===== config.mk =====
export PLATFORM = asap7
export DESIGN_NAME = sample_uart_tx
export DESIGN_NICKNAME = d
export VERILOG_FILES = /design/src/rtl/sample_uart_tx.sv
export SDC_FILE = /design/constraint.sdc
export NUM_CORES = 1
export LEC_CHECK = 0
export BUFFER_PORTS_ARGS = -buffer_cell BUFx2_ASAP7_75t_R
export CORE_ASPECT_RATIO = 1.25
export CORE_MARGIN = 0.75
export CORE_UTILIZATION = 47
export CORNER = WC
export CTS_BUF_LIST = BUFx4_ASAP7_75t_R BUFx8_ASAP7_75t_R BUFx16f_ASAP7_75t_R
export CTS_CLUSTER_DIAMETER = 30
export DETAILED_ROUTE_END_ITERATION = 6
export PLACE_DENSITY = 0.7
export SYNTH_ARGS = -nofsm -noshare
export SYNTH_HDL_FRONTEND = slang
export SYNTH_SLANG_ARGS = --single-unit

===== constraint.sdc =====
# times in ps, capacitances in fF
create_clock -name clock -period 1235 [get_ports clock]
set_clock_uncertainty 20 [all_clocks]
set_input_delay 123.5 -clock clock [delete_from_list [all_inputs] [get_ports clock]]
set_output_delay 123.5 -clock clock [all_outputs]
set_load 5 [all_outputs]

===== src/rtl/sample_uart_tx.sv =====
// Multi-byte sample word serialiser onto an 8N1/8N2 async line with word FIFO and internal baud divider.
// Optional parity bit when SAMPLE_UART_TX_PARITY_EN is defined (adds parameter PARITY_ODD).
module sample_uart_tx #(
  parameter int          FREQ       = 100000000,
  parameter int          RATE       = 115200,
  parameter int          BYTES      = 4,
  parameter int          FIFO_DEPTH = 4,
  parameter int          STOP_BITS  = 1,
  parameter logic [31:0] ID_WORD    = 32'h534c4131
`ifdef SAMPLE_UART_TX_PARITY_EN
  , parameter bit        PARITY_ODD = 1'b0
`endif
) (
  input  logic               clock,
  input  logic               reset,
  input  logic [8*BYTES-1:0] data,
  input  logic [BYTES-1:0]   disabledGroups,
  input  logic               write,
  input  logic               id,
  input  logic               xon,
  input  logic               xoff,
  output logic               tx,
  output logic               busy,
  output logic               full,
  output logic               overflow
);

  localparam int BITLENGTH = FREQ / RATE;
  localparam int DIVW      = (BITLENGTH > 1) ? $clog2(BITLENGTH) : 1;
`ifdef SAMPLE_UART_TX_PARITY_EN
  localparam int PAR_BITS  = 1;
`else
  localparam int PAR_BITS  = 0;
`endif
  localparam int FW        = 10 + STOP_BITS - 1 + PAR_BITS;
  localparam int BCW       = $clog2(FW);
  localparam int IDXW      = $clog2(BYTES + 1);
  localparam int AW        = $clog2(FIFO_DEPTH);
  localparam int PW        = AW + 1;
  localparam int DW        = 8 * BYTES;
  localparam int EW        = DW + BYTES;

  localparam logic [DW-1:0]   ID_DATA  = DW'(ID_WORD);
  localparam logic [DIVW-1:0] DIV_LAST = DIVW'(BITLENGTH - 1);
  localparam logic [BCW-1:0]  BC_LAST  = BCW'(FW - 1);
  localparam logic [IDXW-1:0] IDX_END  = IDXW'(BYTES);

  typedef enum logic [1:0] {
    S_IDLE  = 2'd0,
    S_LOAD  = 2'd1,
    S_FRAME = 2'd2,
    S_NEXT  = 2'd3
  } state_t;

  state_t          state;
  logic [DW-1:0]   word_q;
  logic [BYTES-1:0] mask_q;
  logic [IDXW-1:0] idx;
  logic [FW-1:0]   shift_q;
  logic [FW-1:0]   frame_bits;
  logic [DIVW-1:0] div;
  logic [BCW-1:0]  bit_cnt;
  logic            paused;

  logic [EW-1:0]   mem [FIFO_DEPTH];
  logic [PW-1:0]   wr_ptr, rd_ptr;
  logic [PW-1:0]   wr_ptr_n, rd_ptr_n;
  logic            empty;
  logic            push_req, push_ok;
  logic [EW-1:0]   push_entry;
  logic            paused_n;
  logic            engine_idle_n;

  // write and id are single-cycle push strobes with no ready: a push while
  // full is dropped and recorded in the sticky overflow flag; write beats id.
  assign push_req   = write | id;
  assign push_ok    = push_req & ~full;
  assign push_entry = write ? {data, disabledGroups} : {ID_DATA, {BYTES{1'b0}}};

  assign full  = (wr_ptr[AW] != rd_ptr[AW]) && (wr_ptr[AW-1:0] == rd_ptr[AW-1:0]);
  assign empty = (wr_ptr == rd_ptr);

  assign tx = shift_q[0];

`ifdef SAMPLE_UART_TX_PARITY_EN
  assign frame_bits = {{STOP_BITS{1'b1}}, ((^word_q[7:0]) ^ PARITY_ODD), word_q[7:0], 1'b0};
`else
  assign frame_bits = {{STOP_BITS{1'b1}}, word_q[7:0], 1'b0};
`endif

  // busy reflects the state the block is entering, so it drops on the same
  // edge the engine returns to IDLE.
  always_comb begin
    paused_n      = xon ? 1'b0 : (xoff ? 1'b1 : paused);
    wr_ptr_n      = wr_ptr + {{(PW-1){1'b0}}, push_ok};
    rd_ptr_n      = rd_ptr + {{(PW-1){1'b0}}, (state == S_LOAD)};
    engine_idle_n = ((state == S_IDLE) && (empty || paused)) ||
                    ((state == S_NEXT) && (idx == IDX_END));
  end

  always_ff @(posedge clock) begin
    if (push_ok) mem[wr_ptr[AW-1:0]] <= push_entry;
  end

  always_ff @(posedge clock or negedge reset) begin
    if (!reset) begin
      state    <= S_IDLE;
      word_q   <= '0;
      mask_q   <= '0;
      idx      <= '0;
      shift_q  <= '1;
      div      <= '0;
      bit_cnt  <= '0;
      wr_ptr   <= '0;
      rd_ptr   <= '0;
      paused   <= 1'b0;
      busy     <= 1'b0;
      overflow <= 1'b0;
    end else begin
      wr_ptr <= wr_ptr_n;
      rd_ptr <= rd_ptr_n;
      paused <= paused_n;
      busy   <= ~engine_idle_n | (wr_ptr_n != rd_ptr_n) | write | id | paused_n;
      if (push_req && full) overflow <= 1'b1;

      unique case (state)
        S_IDLE: begin
          if (!empty && !paused) state <= S_LOAD;
        end
        S_LOAD: begin
          {word_q, mask_q} <= mem[rd_ptr[AW-1:0]];
          idx              <= '0;
          state            <= S_NEXT;
        end
        S_NEXT: begin
          if (idx == IDX_END) begin
            state <= S_IDLE;
          end else if (mask_q[0]) begin
            idx    <= idx + 1'b1;
            word_q <= word_q >> 8;
            mask_q <= mask_q >> 1;
          end else if (!paused) begin
            shift_q <= frame_bits;
            div     <= '0;
            bit_cnt <= '0;
            state   <= S_FRAME;
          end
        end
        S_FRAME: begin
          if (div == DIV_LAST) begin
            div     <= '0;
            shift_q <= {1'b1, shift_q[FW-1:1]};
            if (bit_cnt == BC_LAST) begin
              idx    <= idx + 1'b1;
              word_q <= word_q >> 8;
              mask_q <= mask_q >> 1;
              state  <= S_NEXT;
            end else begin
              bit_cnt <= bit_cnt + 1'b1;
            end
          end else begin
            div <= div + 1'b1;
          end
        end
        default: state <= S_IDLE;
      endcase
    end
  end

endmodule


===== asap7_excerpts/config.mk =====
# Some lines of asap7/config.mk
# A value set with ?= is a default, which the design's own settings replace.
export DONT_USE_CELLS          = *x1p*_ASAP7* *xp*_ASAP7*
export DONT_USE_CELLS          += SDF* ICG*
export IO_PLACER_H             ?= M4
export IO_PLACER_V             ?= M5
export MIN_ROUTING_LAYER       ?= M2
export MIN_CLK_ROUTING_LAYER   ?= M4
export MAX_ROUTING_LAYER       ?= M7

===== asap7_excerpts/tech.lef =====
# Some lines of asap7/lef/asap7_tech_1x_201209.lef
LAYER M2
  TYPE ROUTING ;
  DIRECTION HORIZONTAL ;
  WIDTH 0.018 ;
  PITCH 0.045 0.036 ;
END M2
LAYER M3
  TYPE ROUTING ;
  DIRECTION VERTICAL ;
  PITCH 0.036 ;
  WIDTH 0.018 ;
END M3
LAYER M4
  TYPE ROUTING ;
  DIRECTION HORIZONTAL ;
  PITCH 0.048 ;
  WIDTH 0.024 ;
END M4
LAYER M5
  TYPE ROUTING ;
  DIRECTION VERTICAL ;
  PITCH 0.048 ;
  WIDTH 0.024 ;
END M5
LAYER M6
  TYPE ROUTING ;
  DIRECTION HORIZONTAL ;
  PITCH 0.064 ;
  WIDTH 0.032 ;
END M6
LAYER M7
  TYPE ROUTING ;
  DIRECTION VERTICAL ;
  PITCH 0.064 ;
  WIDTH 0.032 ;
  TYPE ROUTING ;
  DIRECTION VERTICAL ;
END M7
# Some lines of asap7/lef/asap7sc7p5t_28_R_1x_220121a.lef
SITE asap7sc7p5t
  CLASS CORE ;
  SIZE 0.054 BY 0.270 ;
END asap7sc7p5t

===== asap7_excerpts/setRC.tcl =====
# Some lines of asap7/setRC.tcl
# Resistance in kohm and capacitance in fF, per um of wire. Final timing uses extracted values instead.
set_layer_rc -layer M2 -resistance 4.62311E-02 -capacitance 1.84542E-01
set_layer_rc -layer M3 -resistance 3.63251E-02 -capacitance 1.53955E-01
set_layer_rc -layer M4 -resistance 2.03083E-02 -capacitance 1.89434E-01
set_layer_rc -layer M5 -resistance 1.93005E-02 -capacitance 1.71593E-01
set_layer_rc -layer M6 -resistance 1.18619E-02 -capacitance 1.76146E-01
set_layer_rc -layer M7 -resistance 1.25311E-02 -capacitance 1.47030E-01
set_wire_rc -signal -resistance 3.23151E-02 -capacitance 1.73323E-01
set_wire_rc -clock -resistance 5.13971E-02 -capacitance 1.44549E-01

===== asap7_excerpts/cells.lib =====
/* An excerpt, not the whole library; the values are those that the flow read. Cells: for some kinds
   of gate, the type with the most total area after synthesis (run 1). It also covers part of the
   worst setup path after synthesis (run 1). Delay tables are given for some arcs of that path, cut
   to the rows and columns near its slews and loads. Units and nominal conditions, the same in each
   file, are given once. Other cells, attributes and tables are omitted. */
/* asap7/lib/NLDM/asap7sc7p5t_AO_RVT_SS_nldm_211120.lib.gz */
library (asap7sc7p5t_AO_RVT_SS_nldm_211120) {
  delay_model : table_lookup;
  capacitive_load_unit (1,ff);
  leakage_power_unit : "1pW";
  time_unit : "1ps";
  voltage_unit : "1V";
  nom_temperature : 100;
  nom_voltage : 0.63;
  operating_conditions (PVT_0P63V_100C) {
    process : 1;
    temperature : 100;
    voltage : 0.63;
  }
  lu_table_template (delay_template_7x7_x1) {
    variable_1 : input_net_transition;
    variable_2 : total_output_net_capacitance;
  }
  cell (AO21x1_ASAP7_75t_R) {
    area : 0.08748;
    leakage_power () {
      value : 1595.57;
    }
    pin (Y) {
      direction : output;
      function : "(A1 * A2) + (B)";
      timing () {
        related_pin : "A1";
        timing_sense : positive_unate;
        timing_type : combinational;
        cell_rise (delay_template_7x7_x1) {
          index_1 ("40, 80");
          index_2 ("0.72, 1.44");
          values ( \
            "32.5675, 37.8214", \
            "39.0299, 44.3527" \
          );
        }
      }
    }
    pin (A1) {
      direction : input;
      capacitance : 0.514506;
    }
    pin (A2) {
      direction : input;
      capacitance : 0.528252;
    }
    pin (B) {
      direction : input;
      capacitance : 0.529141;
    }
  }
}
/* asap7/lib/NLDM/asap7sc7p5t_INVBUF_RVT_SS_nldm_220122.lib.gz */
library (asap7sc7p5t_INVBUF_RVT_SS_nldm_211120) {
  lu_table_template (delay_template_7x7_x1) {
    variable_1 : input_net_transition;
    variable_2 : total_output_net_capacitance;
  }
  cell (BUFx6f_ASAP7_75t_R) {
    area : 0.1458;
    pin (Y) {
      direction : output;
      function : "A";
      timing () {
        related_pin : "A";
        timing_sense : positive_unate;
        timing_type : combinational;
        cell_rise (delay_template_7x7_x1) {
          index_1 ("40, 80");
          index_2 ("2.88, 5.76, 11.52, 23.04");
          values ( \
            "32.6793, 36.4116, 43.1712, 55.8653", \
            "41.9632, 45.89, 52.7456, 65.4894" \
          );
        }
      }
    }
    pin (A) {
      direction : input;
      capacitance : 1.11924;
    }
  }
}
/* asap7/lib/NLDM/asap7sc7p5t_OA_RVT_SS_nldm_211120.lib.gz */
library (asap7sc7p5t_OA_RVT_SS_nldm_211120) {
  lu_table_template (delay_template_7x7_x1) {
    variable_1 : input_net_transition;
    variable_2 : total_output_net_capacitance;
  }
  cell (OA211x2_ASAP7_75t_R) {
    area : 0.11664;
    leakage_power () {
      value : 2244.72;
    }
    pin (Y) {
      direction : output;
      function : "(A1 * B * C) + (A2 * B * C)";
    }
    pin (A1) {
      direction : input;
      capacitance : 0.452518;
    }
    pin (A2) {
      direction : input;
      capacitance : 0.481403;
    }
    pin (B) {
      direction : input;
      capacitance : 0.364942;
    }
    pin (C) {
      direction : input;
      capacitance : 0.375156;
    }
  }
  cell (OAI21x1_ASAP7_75t_R) {
    area : 0.11664;
    pin (Y) {
      direction : output;
      function : "(!A1 * !A2) + (!B)";
      timing () {
        related_pin : "A2";
        timing_sense : negative_unate;
        timing_type : combinational;
        cell_rise (delay_template_7x7_x1) {
          index_1 ("20, 40, 80");
          index_2 ("1.44, 2.88, 5.76");
          values ( \
            "23.5581, 32.7193, 51.0865", \
            "28.2691, 37.8724, 56.1437", \
            "35.1494, 46.5346, 66.335" \
          );
        }
      }
    }
    pin (A1) {
      direction : input;
      capacitance : 1.02824;
    }
    pin (A2) {
      direction : input;
      capacitance : 0.874367;
    }
    pin (B) {
      direction : input;
      capacitance : 1.16756;
    }
  }
}
/* asap7/lib/NLDM/asap7sc7p5t_SEQ_RVT_SS_nldm_220123.lib */
library (asap7sc7p5t_SEQ_RVT_SS_nldm_220123) {
  cell (DFFHQNx1_ASAP7_75t_R) {
    area : 0.2916;
    leakage_power () {
      value : 3148.24;
    }
    pin (QN) {
      direction : output;
      function : "IQN";
    }
    pin (CLK) {
      direction : input;
      capacitance : 0.446638;
    }
    pin (D) {
      direction : input;
      capacitance : 0.524726;
    }
    ff (IQN,IQNN) {
      clocked_on : "CLK";
      next_state : "!D";
    }
  }
}
/* asap7/lib/NLDM/asap7sc7p5t_SIMPLE_RVT_SS_nldm_211120.lib.gz */
library (asap7sc7p5t_SIMPLE_RVT_SS_nldm_211120) {
  lu_table_template (delay_template_7x7_x1) {
    variable_1 : input_net_transition;
    variable_2 : total_output_net_capacitance;
  }
  cell (AND2x2_ASAP7_75t_R) {
    area : 0.08748;
    leakage_power () {
      value : 2258.46;
    }
    pin (Y) {
      direction : output;
      function : "(A * B)";
    }
    pin (A) {
      direction : input;
      capacitance : 0.447496;
    }
    pin (B) {
      direction : input;
      capacitance : 0.490388;
    }
  }
  cell (NAND2x1_ASAP7_75t_R) {
    area : 0.08748;
    leakage_power () {
      value : 1019.9;
    }
    pin (Y) {
      direction : output;
      function : "(!A) + (!B)";
    }
    pin (A) {
      direction : input;
      capacitance : 0.924899;
    }
    pin (B) {
      direction : input;
      capacitance : 0.924444;
    }
  }
  cell (OR2x2_ASAP7_75t_R) {
    area : 0.08748;
    pin (Y) {
      direction : output;
      function : "(A) + (B)";
      timing () {
        related_pin : "A";
        timing_sense : positive_unate;
        timing_type : combinational;
        cell_fall (delay_template_7x7_x1) {
          index_1 ("40, 80, 160");
          index_2 ("1.44, 2.88, 5.76");
          values ( \
            "44.2834, 49.4875, 58.1488", \
            "52.104, 57.5934, 66.4009", \
            "62.4248, 68.1651, 77.5249" \
          );
        }
      }
    }
    pin (A) {
      direction : input;
      capacitance : 0.473034;
    }
    pin (B) {
      direction : input;
      capacitance : 0.486821;
    }
  }
}

======== The excerpt's cells in the synthesized netlist (run 1) ========
cells by type
  cell              number  area (um2)
  DFFHQNx1          144     41.990
  AO21x1            155     13.559
  OA211x2           77      8.981
  NAND2x1           84      7.348
  AND2x2            77      6.736
  OAI21x1           15      1.750
  BUFx6f            9       1.312
  OR2x2             7       0.612
  other types (30)  637     75.291
  all cells         1,205   157.581

======== Slew, load and delay along the worst setup path after synthesis (run 1) ========
Ideal clock, no wire load.
launch
  kind .................................... register to register
  launch clock arrival .................... 0.0 ps
arc by arc
  cell         timing arc  edge in and out  input transition (ps)  fanout  load capacitance (fF)  arc delay (ps)
  DFFASRHQNx1  CLK -> QN   rise -> fall     0.0                    7       4.46                   113.3
  OR2x2        A -> Y      fall -> fall     74.9                   3       1.82                   52.5
  OR5x1        D -> Y      fall -> fall     21.1                   3       2.22                   86.0
  OAI21x1      A2 -> Y     fall -> rise     42.3                   2       2.91                   38.6
  BUFx6f       A -> Y      rise -> rise     55.9                   10      7.36                   42.1
  BUFx2        A -> Y      rise -> rise     24.8                   10      5.16                   44.5
  AO21x1       A1 -> Y     rise -> rise     42.2                   1       0.53                   31.5
  OA21x2       B -> Y      rise -> rise     15.5                   1       0.53                   30.5
at the end point
  data arrival time ....................... 439.0 ps
  required time ........................... 1,181.0 ps
  slack ................................... 742.0 ps

==> impl_metrics.env, run 1 <==
export IMPL_crit_chain="INVx2 > NAND2x1 > OA211x2 > NAND2x2 > OA21x2"
export IMPL_p_int_w=0.000490
export IMPL_maxCapViolCount=0
export IMPL_clkTransAtPathRegs_ps=23
export IMPL_syn2layout_area_growth_pct=7.05
export IMPL_rsz0062_at_grt="no"
export IMPL_drive_gt1_frac=0.298
export IMPL_cts_root_buffer="BUFx4"
export IMPL_worst_ep_arrival_time_ps=860
export IMPL_postCtsSetupBuffers=0
export IMPL_fin_crit_sh=0.624
export IMPL_gr_total_overflow=0
export IMPL_slew_headroom=0.170
export IMPL_yosysMostFrequentCell="AO21x1"
export IMPL_period_minus_slack_ps=771
export IMPL_status="complete, no violations"
export IMPL_synthTopCellsByCount="AO21x1 (155), DFFHQNx1 (144), INVx1 (134)"
export IMPL_synth_top_area_frac=0.266
export IMPL_ys_seq_elements=217
export IMPL_dpl_cell_count=1396
export IMPL_die_y_um=22.0
export IMPL_grt_max_degree=68
export IMPL_place_congestion=0.557
export IMPL_max_freq_mhz=1300
export IMPL_switching_share=0.321
export IMPL_clock_sinks=217
export IMPL_peakVddDrop_mv=1.40
export IMPL_startpoint_type="flip-flop"
export IMPL_fin_nets=1323
export IMPL_seq_area_frac_synth=0.442
export IMPL_drtIter0Drc=269
export IMPL_crit_slowest_cell="OA211x2"
export IMPL_grt_pass1_wl_um=4700
export IMPL_hold_viol=0
export IMPL_worstPathMaxFanout=39
export IMPL_cts_buffers=27
export IMPL_regArea_sq_um=69.7
export IMPL_clockBufferDepth=3
export IMPL_ioPinCount=46
export IMPL_clkLatencyLatePin_ps=145
export IMPL_hold_class="in -> async"
export IMPL_synth_warnings=1
export IMPL_worstPathRequired_ps=1324
export IMPL_endpoint_kind="flip-flop"
export IMPL_finalSetupTns_ps=0
export IMPL_wirelength_um=2950
export IMPL_via_count=10500
export IMPL_avgSynthCellArea_sq_um=0.131
export IMPL_leakagePower_nw=1850
export IMPL_cts_tree="done"
export IMPL_synth_area_leaders="DFFHQNx1 (27%), DFFASRHQNx1 (18%), AO21x1 (8.6%)"
export IMPL_worst_pin_slew_ps=266
export IMPL_via_per_inst=7.25
export IMPL_syn_instance_count=1205
export IMPL_cts_max_level=1
export IMPL_ys_flop_type="DFFHQNx1"
export IMPL_drc=0
export IMPL_async_flop_share=0.336
export IMPL_syn_area_sq_um=158
export IMPL_critPathKind="reg -> reg"
export IMPL_portBuffers=45
export IMPL_multi_input_area_sq_um=74.2
export IMPL_maxSlewViolCount=0
export IMPL_yosys_area_top_type="DFFHQNx1"
export IMPL_ant_nets=0
export IMPL_antenna_cells=0
export IMPL_drtPass1Iterations=4
export IMPL_wl_per_cell_um=2.04
export IMPL_finalSetupViolations=0
export IMPL_power_density_mw_per_mm2=4290
export IMPL_fillers=1731
export IMPL_cpPeakStageDelay_ps=154
export IMPL_first_global_vias=9332
export IMPL_whs_ps=15.4
export IMPL_clock_power_share=0.178
export IMPL_dieWidth_um=17.9
export IMPL_grt_usage=0.0907
export IMPL_dieArea_sq_um=393
export IMPL_rows=75
export IMPL_dpl_hpwl_um=1820
export IMPL_ys_types=38
export IMPL_power_frac_comb=0.386
export IMPL_finalPower_w=0.000724
export IMPL_core_sq_um=331
export IMPL_finalNonFillerCells=1447
export IMPL_initial_core_util=0.476
export IMPL_p_switching_w=0.000232
export IMPL_seqPwrFrac=0.436
-- power by group through the flow --
stage	Combinational [W]	Clock (W)	Sequential [W]
final	0.000280	0.000129	0.000316
after global routing	0.000295	0.000136	0.000320
after CTS	0.000280	0.000130	0.000316
after detailed placement	0.000279	0	0.000321
after global placement	0.000276	0	0.000321
after floorplan	0.000263	0	0.000314
-- worst paths after layout --
path | slack, ps | cells after the start | startpoint | endpoint
setup / recovery | 464 | 5 | state[1] | mask_q[2]
hold / removal | 15 | 3 | reset | paused
setup reg to reg | 464 | 5 | state[1] | mask_q[2]
hold reg to reg | 61 | 1 | mem[0][29] | mem[0][29]
max in group asynchronous | 948 | 4 | reset | shift_q[5]
min in group clock | 17 | 4 | xoff | paused
-- metrics by stage --
step	util	area [sq um]	worst slack (ps)
floorplan	-	161	742
global placement	0.489	162	480
detailed placement	0.489	162	479
CTS	0.509	169	473
global route	0.509	169	439
finish	0.509	169	464
-- cells by family (layout without fill, tap and decap cells) --
logic type / Yosys count / after routing / share of synthesized area
simple gates: 358 / 358 / 0.203
xor+xnor: 12 / 12 / 0.0124
compound gates: 391 / 391 / 0.256
buf+inv: 226 / 246 / 0.0865
other cells: 1 / 73 / 0.000278
flops: 217 / 217 / 0.442
-- layout make-up --
cell class                      count  share of cell area
Tie cell                           73              0.0189
Clock buffer                       39              0.0353
Multi-Input combinational cell    761               0.440
Sequential cell                   217               0.413
Clock inverter                      6             0.00190
Tap cell                          150              0.0259
Inverter                          134              0.0348
Timing Repair Buffer               67              0.0301
-- worst max-delay path: cells and delay by family (launching register included) --
kind / cells / cell delay [ps]
AND/OR/NAND/NOR: 2 / 256
flip-flops: 1 / 99
AO/OA/AOI/OAI: 2 / 220
buffers and inverters: 1 / 120
-- registers in the layout, summed over array words and instances, names as in the netlist --
register and count:
bit_cnt 4, busy 1, div 10, idx 3
mask_q 4, mem 144, overflow 1, paused 1
rd_ptr 3, shift_q 9, state 2, word_q 32
wr_ptr 3
-- placed cells by master, fill, tap and decap left out, types with 7 or more instances in the layout --
cell type	n
OR4x1	8
OR2x2	7
DFFHQNx1	144
AND3x1	52
DFFASRHQNx1	73
OA211x2	77
TIEHIx1	73
AO21x2	10
BUFx2	60
NAND2x1	84
AOI21x1	37
BUFx8	24
OR3x1	62
NOR2x1	53
AND2x2	77
AND4x1	8
OAI21x1	15
AO21x1	155
OA21x2	87
INVx1	136
BUFx4	14
-- what timing repair did --
| action | CTS | global route |
|---|---|---|
| hold endpoints to repair | 24 | 0 |
| hold buffers | 6 | 0 |
| resized for setup | 0 | 0 |
-- per-layer routing --
layer / wire [um] / track usage / share of wire
M4: 233 / 0.0152 / 0.079
M7: 0 / 0 / 0
M2: 1130 / 0.211 / 0.38
M5: 55 / 0.0175 / 0.019
M6: 0 / 0 / 0
M3: 1530 / 0.196 / 0.52
Note: power is estimated with default switching activity, not from simulation.
==> inputs of run 2 (changes only) <==
--- a/config.mk
+++ b/config.mk
@@ -5,6 +5,7 @@
 export SDC_FILE = /design/constraint.sdc
 export NUM_CORES = 1
 export LEC_CHECK = 0
+export ABC_AREA = 1
 export BUFFER_PORTS_ARGS = -buffer_cell BUFx2_ASAP7_75t_R
 export CORE_ASPECT_RATIO = 1.25
 export CORE_MARGIN = 0.75
@@ -13,7 +14,7 @@
 export CTS_BUF_LIST = BUFx4_ASAP7_75t_R BUFx8_ASAP7_75t_R BUFx16f_ASAP7_75t_R
 export CTS_CLUSTER_DIAMETER = 30
 export DETAILED_ROUTE_END_ITERATION = 6
-export PLACE_DENSITY = 0.7
+export PLACE_DENSITY = 0.72
 export SYNTH_ARGS = -nofsm -noshare
 export SYNTH_HDL_FRONTEND = slang
 export SYNTH_SLANG_ARGS = --single-unit
==> constraint.sdc (replaced) <==
# times in ps, capacitances in fF
create_clock -name clock -period 692 [get_ports clock]
set_clock_uncertainty 20 [all_clocks]
set_input_delay 69.2 -clock clock [delete_from_list [all_inputs] [get_ports clock]]
set_output_delay 69.2 -clock clock [all_outputs]
set_load 5 [all_outputs]
==> run 2 against run 1 <==
Against the previous run: combinational power up 76%; non-clock buffer count up 91; highest routed layer unchanged; utilization up 2.3 points.
==> impl_metrics.env, run 2 <==
export IMPL_critPathKind="reg -> out"
export IMPL_avgSynthCellArea_sq_um=0.134
export IMPL_largest_reg_flops=144
export IMPL_rsz0062_at_grt="no"
export IMPL_worst_pin_slew_ps=258
export IMPL_drc=0
export IMPL_finish_instance_area_sq_um=175
export IMPL_peakVddDrop_mv=2.44
export IMPL_dpl_cell_count=1370
export IMPL_synth_xor_area_frac=0.0115
export IMPL_endpoint_kind="primary output"
export IMPL_seq_area_frac_synth=0.446
export IMPL_power_density_mw_per_mm2=7440
export IMPL_ys_types=31
export IMPL_fin_nets=1377
export IMPL_crit_chain="BUFx3 > XNOR2x2 > NAND2x1 > NOR2x1 > BUFx2"
export IMPL_syn_area_sq_um=156
export IMPL_placed_cell_area_sq_um=162
export IMPL_drive_gt1_frac=0.181
export IMPL_dieWidth_um=17.8
export IMPL_multi_input_area_sq_um=73.8
export IMPL_ant_nets=0
export IMPL_ys_seq_elements=217
export IMPL_wl_m2_um=1090
export IMPL_drtPass1Iterations=3
export IMPL_cts_tree="done"
export IMPL_synthAdderAreaFrac=0
export IMPL_worst_ep_arrival_time_ps=528
export IMPL_cts_max_level=1
export IMPL_synthTopCellsByCount="AO21x1 (225), OAI21x1 (212), DFFHQNx1 (144)"
export IMPL_whs_ps=10.7
export IMPL_synth_area_leaders="DFFHQNx1 (27%), DFFASRHQNx1 (18%), OAI21x1 (16%)"
export IMPL_core_sq_um=329
export IMPL_die_y_um=21.9
export IMPL_hold_class="in -> reg"
export IMPL_postCtsSetupBuffers=0
export IMPL_ys_flop_type="DFFHQNx1"
export IMPL_initial_core_util=0.475
export IMPL_maxSlewViolCount=0
export IMPL_rows=75
export IMPL_dpl_hpwl_um=1940
export IMPL_hold_viol=0
export IMPL_via_count=10900
export IMPL_syn2layout_area_growth_pct=12.1
export IMPL_wirelength_um=3170
export IMPL_finalSetupViolations=0
export IMPL_cts_hold_buf=81
export IMPL_synth_simple_area_share=0.141
export IMPL_regArea_sq_um=69.7
export IMPL_crit_slowest_cell="DFFASRHQNx1"
export IMPL_cts_root_buffer="BUFx4"
export IMPL_syn_instance_count=1167
export IMPL_dieArea_sq_um=390
export IMPL_synth_warnings=1
export IMPL_async_flop_share=0.336
export IMPL_grt_max_degree=61
export IMPL_grt_pass1_wl_um=5080
export IMPL_route_m4_wl_um=246
export IMPL_fillers=1722
export IMPL_gr_total_overflow=0
export IMPL_worstPathMaxFanout=38
export IMPL_status="complete, no violations"
export IMPL_first_global_vias=10300
export IMPL_slew_headroom=0.192
export IMPL_period_minus_slack_ps=617
export IMPL_top_layer="M5"
export IMPL_dr_wl_m3_um=1790
export IMPL_cts_resized=0
export IMPL_fin_crit_sh=0.892
export IMPL_wl_per_cell_um=2.11
export IMPL_synth_compound_area_share=0.321
export IMPL_critPathTopFamily="buffers and inverters"
export IMPL_layout_commonest_cell="AO21x1"
export IMPL_clkTransAtPathRegs_ps=24
export IMPL_synth_top_area_frac=0.269
export IMPL_place_congestion=0.546
export IMPL_maxCapViolCount=0
export IMPL_via_per_inst=7.25
export IMPL_clockBufferDepth=3
export IMPL_yosysMostFrequentCell="AO21x1"
export IMPL_ioPinCount=46
export IMPL_startpoint_type="flip-flop"
export IMPL_synth_comb_area_leader="compound AO/OA/AOI/OAI gates"
export IMPL_cpPeakStageDelay_ps=99
export IMPL_leakagePower_nw=1900
export IMPL_antenna_cells=0
export IMPL_max_freq_mhz=1620
export IMPL_yosys_area_top_type="DFFHQNx1"
export IMPL_drtIter0Drc=182
export IMPL_clock_sinks=217
export IMPL_worstPathRequired_ps=603
export IMPL_clkLatencyLatePin_ps=143
export IMPL_portBuffers=45
export IMPL_finalNonFillerCells=1503
export IMPL_finalSetupTns_ps=0
export IMPL_crit_buf_inv=2
export IMPL_grt_usage=0.0987
export IMPL_final_cell_mix="AO21x1 (225), OAI21x1 (212), BUFx2 (145)"
export IMPL_cts_buffers=27
## run 2: cell families (layout without fill, tap and decap cells)
group                  count (synthesis)  in the layout
other                                  1             73
XOR/XNOR                              11             11
AND/OR/NAND/NOR                      243            243
buffers and inverters                210            324
flip-flops                           217            217
AO/OA/AOI/OAI                        485            485
## run 2: final timing paths
check                      startpoint    endpoint  slack, ps  cells past startpoint
max reg2reg                 wr_ptr[1]  mem[2][23]        100                      8
max in group asynchronous       reset   mask_q[3]        533                      5
min reg2reg                mem[3][20]  mem[3][20]         55                      1
max                         rd_ptr[1]        full         75                      5
min in group asynchronous       reset  shift_q[4]         19                      5
min                          data[22]  mem[1][26]         11                      5
## run 2: cell type report
type	instances	area share
flip-flops and latches	217	0.398
clock buffers	40	0.0354
tie cells	73	0.0182
multi-input cells	739	0.422
inverters	119	0.0311
well taps	150	0.0250
repair buffers	158	0.0680
clock inverters	7	0.00258
## run 2: layer usage
| layer | global-route usage | vias to the layer above |
|---|---|---|
| M7 | 0 | - |
| M6 | 0 | 0 |
| M4 | 0.0138 | 65 |
| M3 | 0.234 | 526 |
| M5 | 0.0157 | 0 |
| M1 | - | 4228 |
| M2 | 0.209 | 6076 |
## run 2: where the power goes
| group | internal [W] | switching [W] |
|---|---|---|
| clock | 0.000135 | 0.000103 |
| sequential | 0.000489 | 0.0000817 |
| combinational | 0.000212 | 0.000281 |
| total | 0.000836 | 0.000465 |
## run 2: metrics by stage
stage	util	worst slack (ps)	total power, W
after floorplan	-	189	0.00101
after global placement	0.493	127	0.00106
after detailed placement	0.493	119	0.00107
after CTS	0.531	60.7	0.00131
after global routing	0.532	43.2	0.00135
final	0.532	75.1	0.00130
## run 2: worst reg2reg max path: cells and delay by family (launching register included)
family | cells | stage delay [ps]
AOI/OAI and AO/OA | 2 | 67
xor gates and xnor gates | 1 | 55
buffers and inverters | 1 | 102
DFF | 1 | 138
and+or+nand+nor | 4 | 192
==> inputs of run 3 (changes only) <==
--- a/config.mk
+++ b/config.mk
@@ -5,7 +5,6 @@
 export SDC_FILE = /design/constraint.sdc
 export NUM_CORES = 1
 export LEC_CHECK = 0
-export ABC_AREA = 1
 export BUFFER_PORTS_ARGS = -buffer_cell BUFx2_ASAP7_75t_R
 export CORE_ASPECT_RATIO = 1.25
 export CORE_MARGIN = 0.75
==> run 3 against run 2 <==
Against the previous run: die area up 0.82%; via count down 0.77%; register-to-register slack improved by 4 ps; combinational power increased by 3%; clock power decreased by 3%; global-route usage decreased by 0.37 points; setup slack improved by 29 ps; fmax increased by 4.9%; first-iteration DRC count is 41% higher.
==> impl_metrics.env, run 3 (synthesized netlist as in run 1, its figures left out) <==
export IMPL_wl_per_cell_um=1.99
export IMPL_crit_slowest_cell="DFFASRHQNx1"
export IMPL_clock_sinks=217
export IMPL_hold_viol=0
export IMPL_maxCapViolCount=0
export IMPL_reg2reg_from="div[0]"
export IMPL_worstPathMaxFanout=12
export IMPL_initial_core_util=0.476
export IMPL_drive_gt1_frac=0.345
export IMPL_via_per_inst=7.01
export IMPL_max_freq_mhz=1700
export IMPL_final_cell_mix="AO21x1 (155), BUFx2 (147), DFFHQNx1 (144)"
export IMPL_finalPower_w=0.00130
export IMPL_cts_tree="done"
export IMPL_drtPass1Iterations=4
export IMPL_ant_nets=0
export IMPL_period_minus_slack_ps=588
export IMPL_cp_common_cell="OAI21x1"
export IMPL_die_y_um=22.0
export IMPL_slew_headroom=0.163
export IMPL_drtIter0Drc=257
export IMPL_power_density_mw_per_mm2=7420
export IMPL_syn2layout_area_growth_pct=11.6
export IMPL_post_route_util=0.531
export IMPL_core_sq_um=331
export IMPL_dieWidth_um=17.9
export IMPL_ioPinCount=46
export IMPL_rsz0062_at_grt="no"
export IMPL_startpoint_type="flip-flop"
export IMPL_cts_resized=0
export IMPL_largest_reg_flops=144
export IMPL_fin_crit_sh=0.850
export IMPL_wirelength_um=3070
export IMPL_fin_nets=1416
export IMPL_cts_buffers=26
export IMPL_postCtsSetupBuffers=0
export IMPL_hold_class="in -> async"
export IMPL_cpPeakStageDelay_ps=127
export IMPL_place_congestion=0.567
export IMPL_rows=75
export IMPL_cts_hold_buf=83
export IMPL_dieArea_sq_um=393
export IMPL_clkLatencyLatePin_ps=144
export IMPL_worst_ep_arrival_time_ps=677
export IMPL_endpoint_kind="flip-flop"
export IMPL_antenna_cells=0
export IMPL_dpl_hpwl_um=1890
export IMPL_first_global_vias=9968
export IMPL_clkTransAtPathRegs_ps=25
export IMPL_crit_chain="OR2x2 > OR5x1 > OAI21x1 > NAND2x1 > BUFx2 > OAI21x1"
export IMPL_grt_usage=0.0951
export IMPL_r2r_end="shift_q[6]"
export IMPL_worstPathRequired_ps=781
export IMPL_maxSlewViolCount=0
export IMPL_portBuffers=45
export IMPL_status="complete, no violations"
export IMPL_grt_max_degree=61
export IMPL_cts_root_buffer="BUFx4"
export IMPL_leakagePower_nw=1960
export IMPL_drc=0
export IMPL_worst_pin_slew_ps=268
export IMPL_ff2ff_path_depth=6
export IMPL_via_count=10800
export IMPL_grt_pass1_wl_um=4960
export IMPL_gr_total_overflow=0
export IMPL_rrSetupSlack_ps=104
export IMPL_clockBufferDepth=3
export IMPL_peakVddDrop_mv=2.41
export IMPL_finalSetupViolations=0
export IMPL_critPathKind="reg -> reg"
export IMPL_finalSetupTns_ps=0
export IMPL_cts_max_level=1
export IMPL_layout_commonest_cell="AO21x1"
[run 3: cell count changes in the layout (fill, tap and decap cells not counted), moves of 38 or more]
cell and change:
OAI21x1 -197, OA21x2 +82, OA211x2 +77, AO21x1 -70
AND2x2 +68, NAND2x1 +56, OR3x1 -38
[run 3: worst max path at each step]
stage               startpoint         end  cells past startpoint
floorplan               div[0]  word_q[14]                      7
global placement        div[0]  shift_q[3]                      6
detailed placement      div[0]  shift_q[6]                      6
CTS                     div[0]  shift_q[6]                      6
global route            div[0]  shift_q[4]                      6
finish                  div[0]  shift_q[6]                      6
[run 3: final cells by class]
type / count / area (sq um)
clock buffers: 40 / 6.05
clock inverters: 7 / 0.350
fillers: 1728 / 155
inverters: 134 / 5.88
multi-input cells: 761 / 74.2
flip-flops and latches: 217 / 69.7
well taps: 150 / 4.37
tie cells: 73 / 3.19
repair buffers: 161 / 12.2
[run 3: layer usage]
| metal | wire [um] | GRT usage | share of wire | up-vias |
|---|---|---|---|---|
| M7 | 0 | 0 | 0 | - |
| M6 | 0 | 0 | 0 | 0 |
| M5 | 59 | 0.0179 | 0.019 | 0 |
| M4 | 235 | 0.0144 | 0.077 | 66 |
| M3 | 1640 | 0.209 | 0.53 | 498 |
| M2 | 1140 | 0.219 | 0.37 | 5945 |
| M1 | - | - | - | 4302 |
[run 3: per-stage QoR]
| stage | cells | cell area, sq um | hold slack (ps) | setup slack (ps) |
|---|---|---|---|---|
| after floorplan | 1277 | 161 | 6.36 | 199 |
| after global placement | 1407 | 163 | 61.0 | 121 |
| after detailed placement | 1407 | 163 | 61.8 | 105 |
| after CTS | 1537 | 175 | 0.576 | 103 |
| after global routing | 1543 | 176 | 0.986 | 79.0 |
| final | 1543 | 176 | 2.04 | 104 |
[run 3: report_power, final]
group	total [W]	switching (W)	internal [W]	leakage, nW
Sequential	0.000563	0.0000731	0.000490	603
Clock	0.000231	0.000100	0.000130	114
Combinational	0.000511	0.000246	0.000264	1250
Total	0.00130	0.000419	0.000884	1960
[run 3: critical path, delay by kind of cell (launching register included)]
| kind | cells | cell delay, ps |
|---|---|---|
| DFF | 1 | 127 |
| AOI/OAI and AO/OA | 2 | 125 |
| and+or+nand+nor | 3 | 208 |
| buffers and inverters | 1 | 72 |
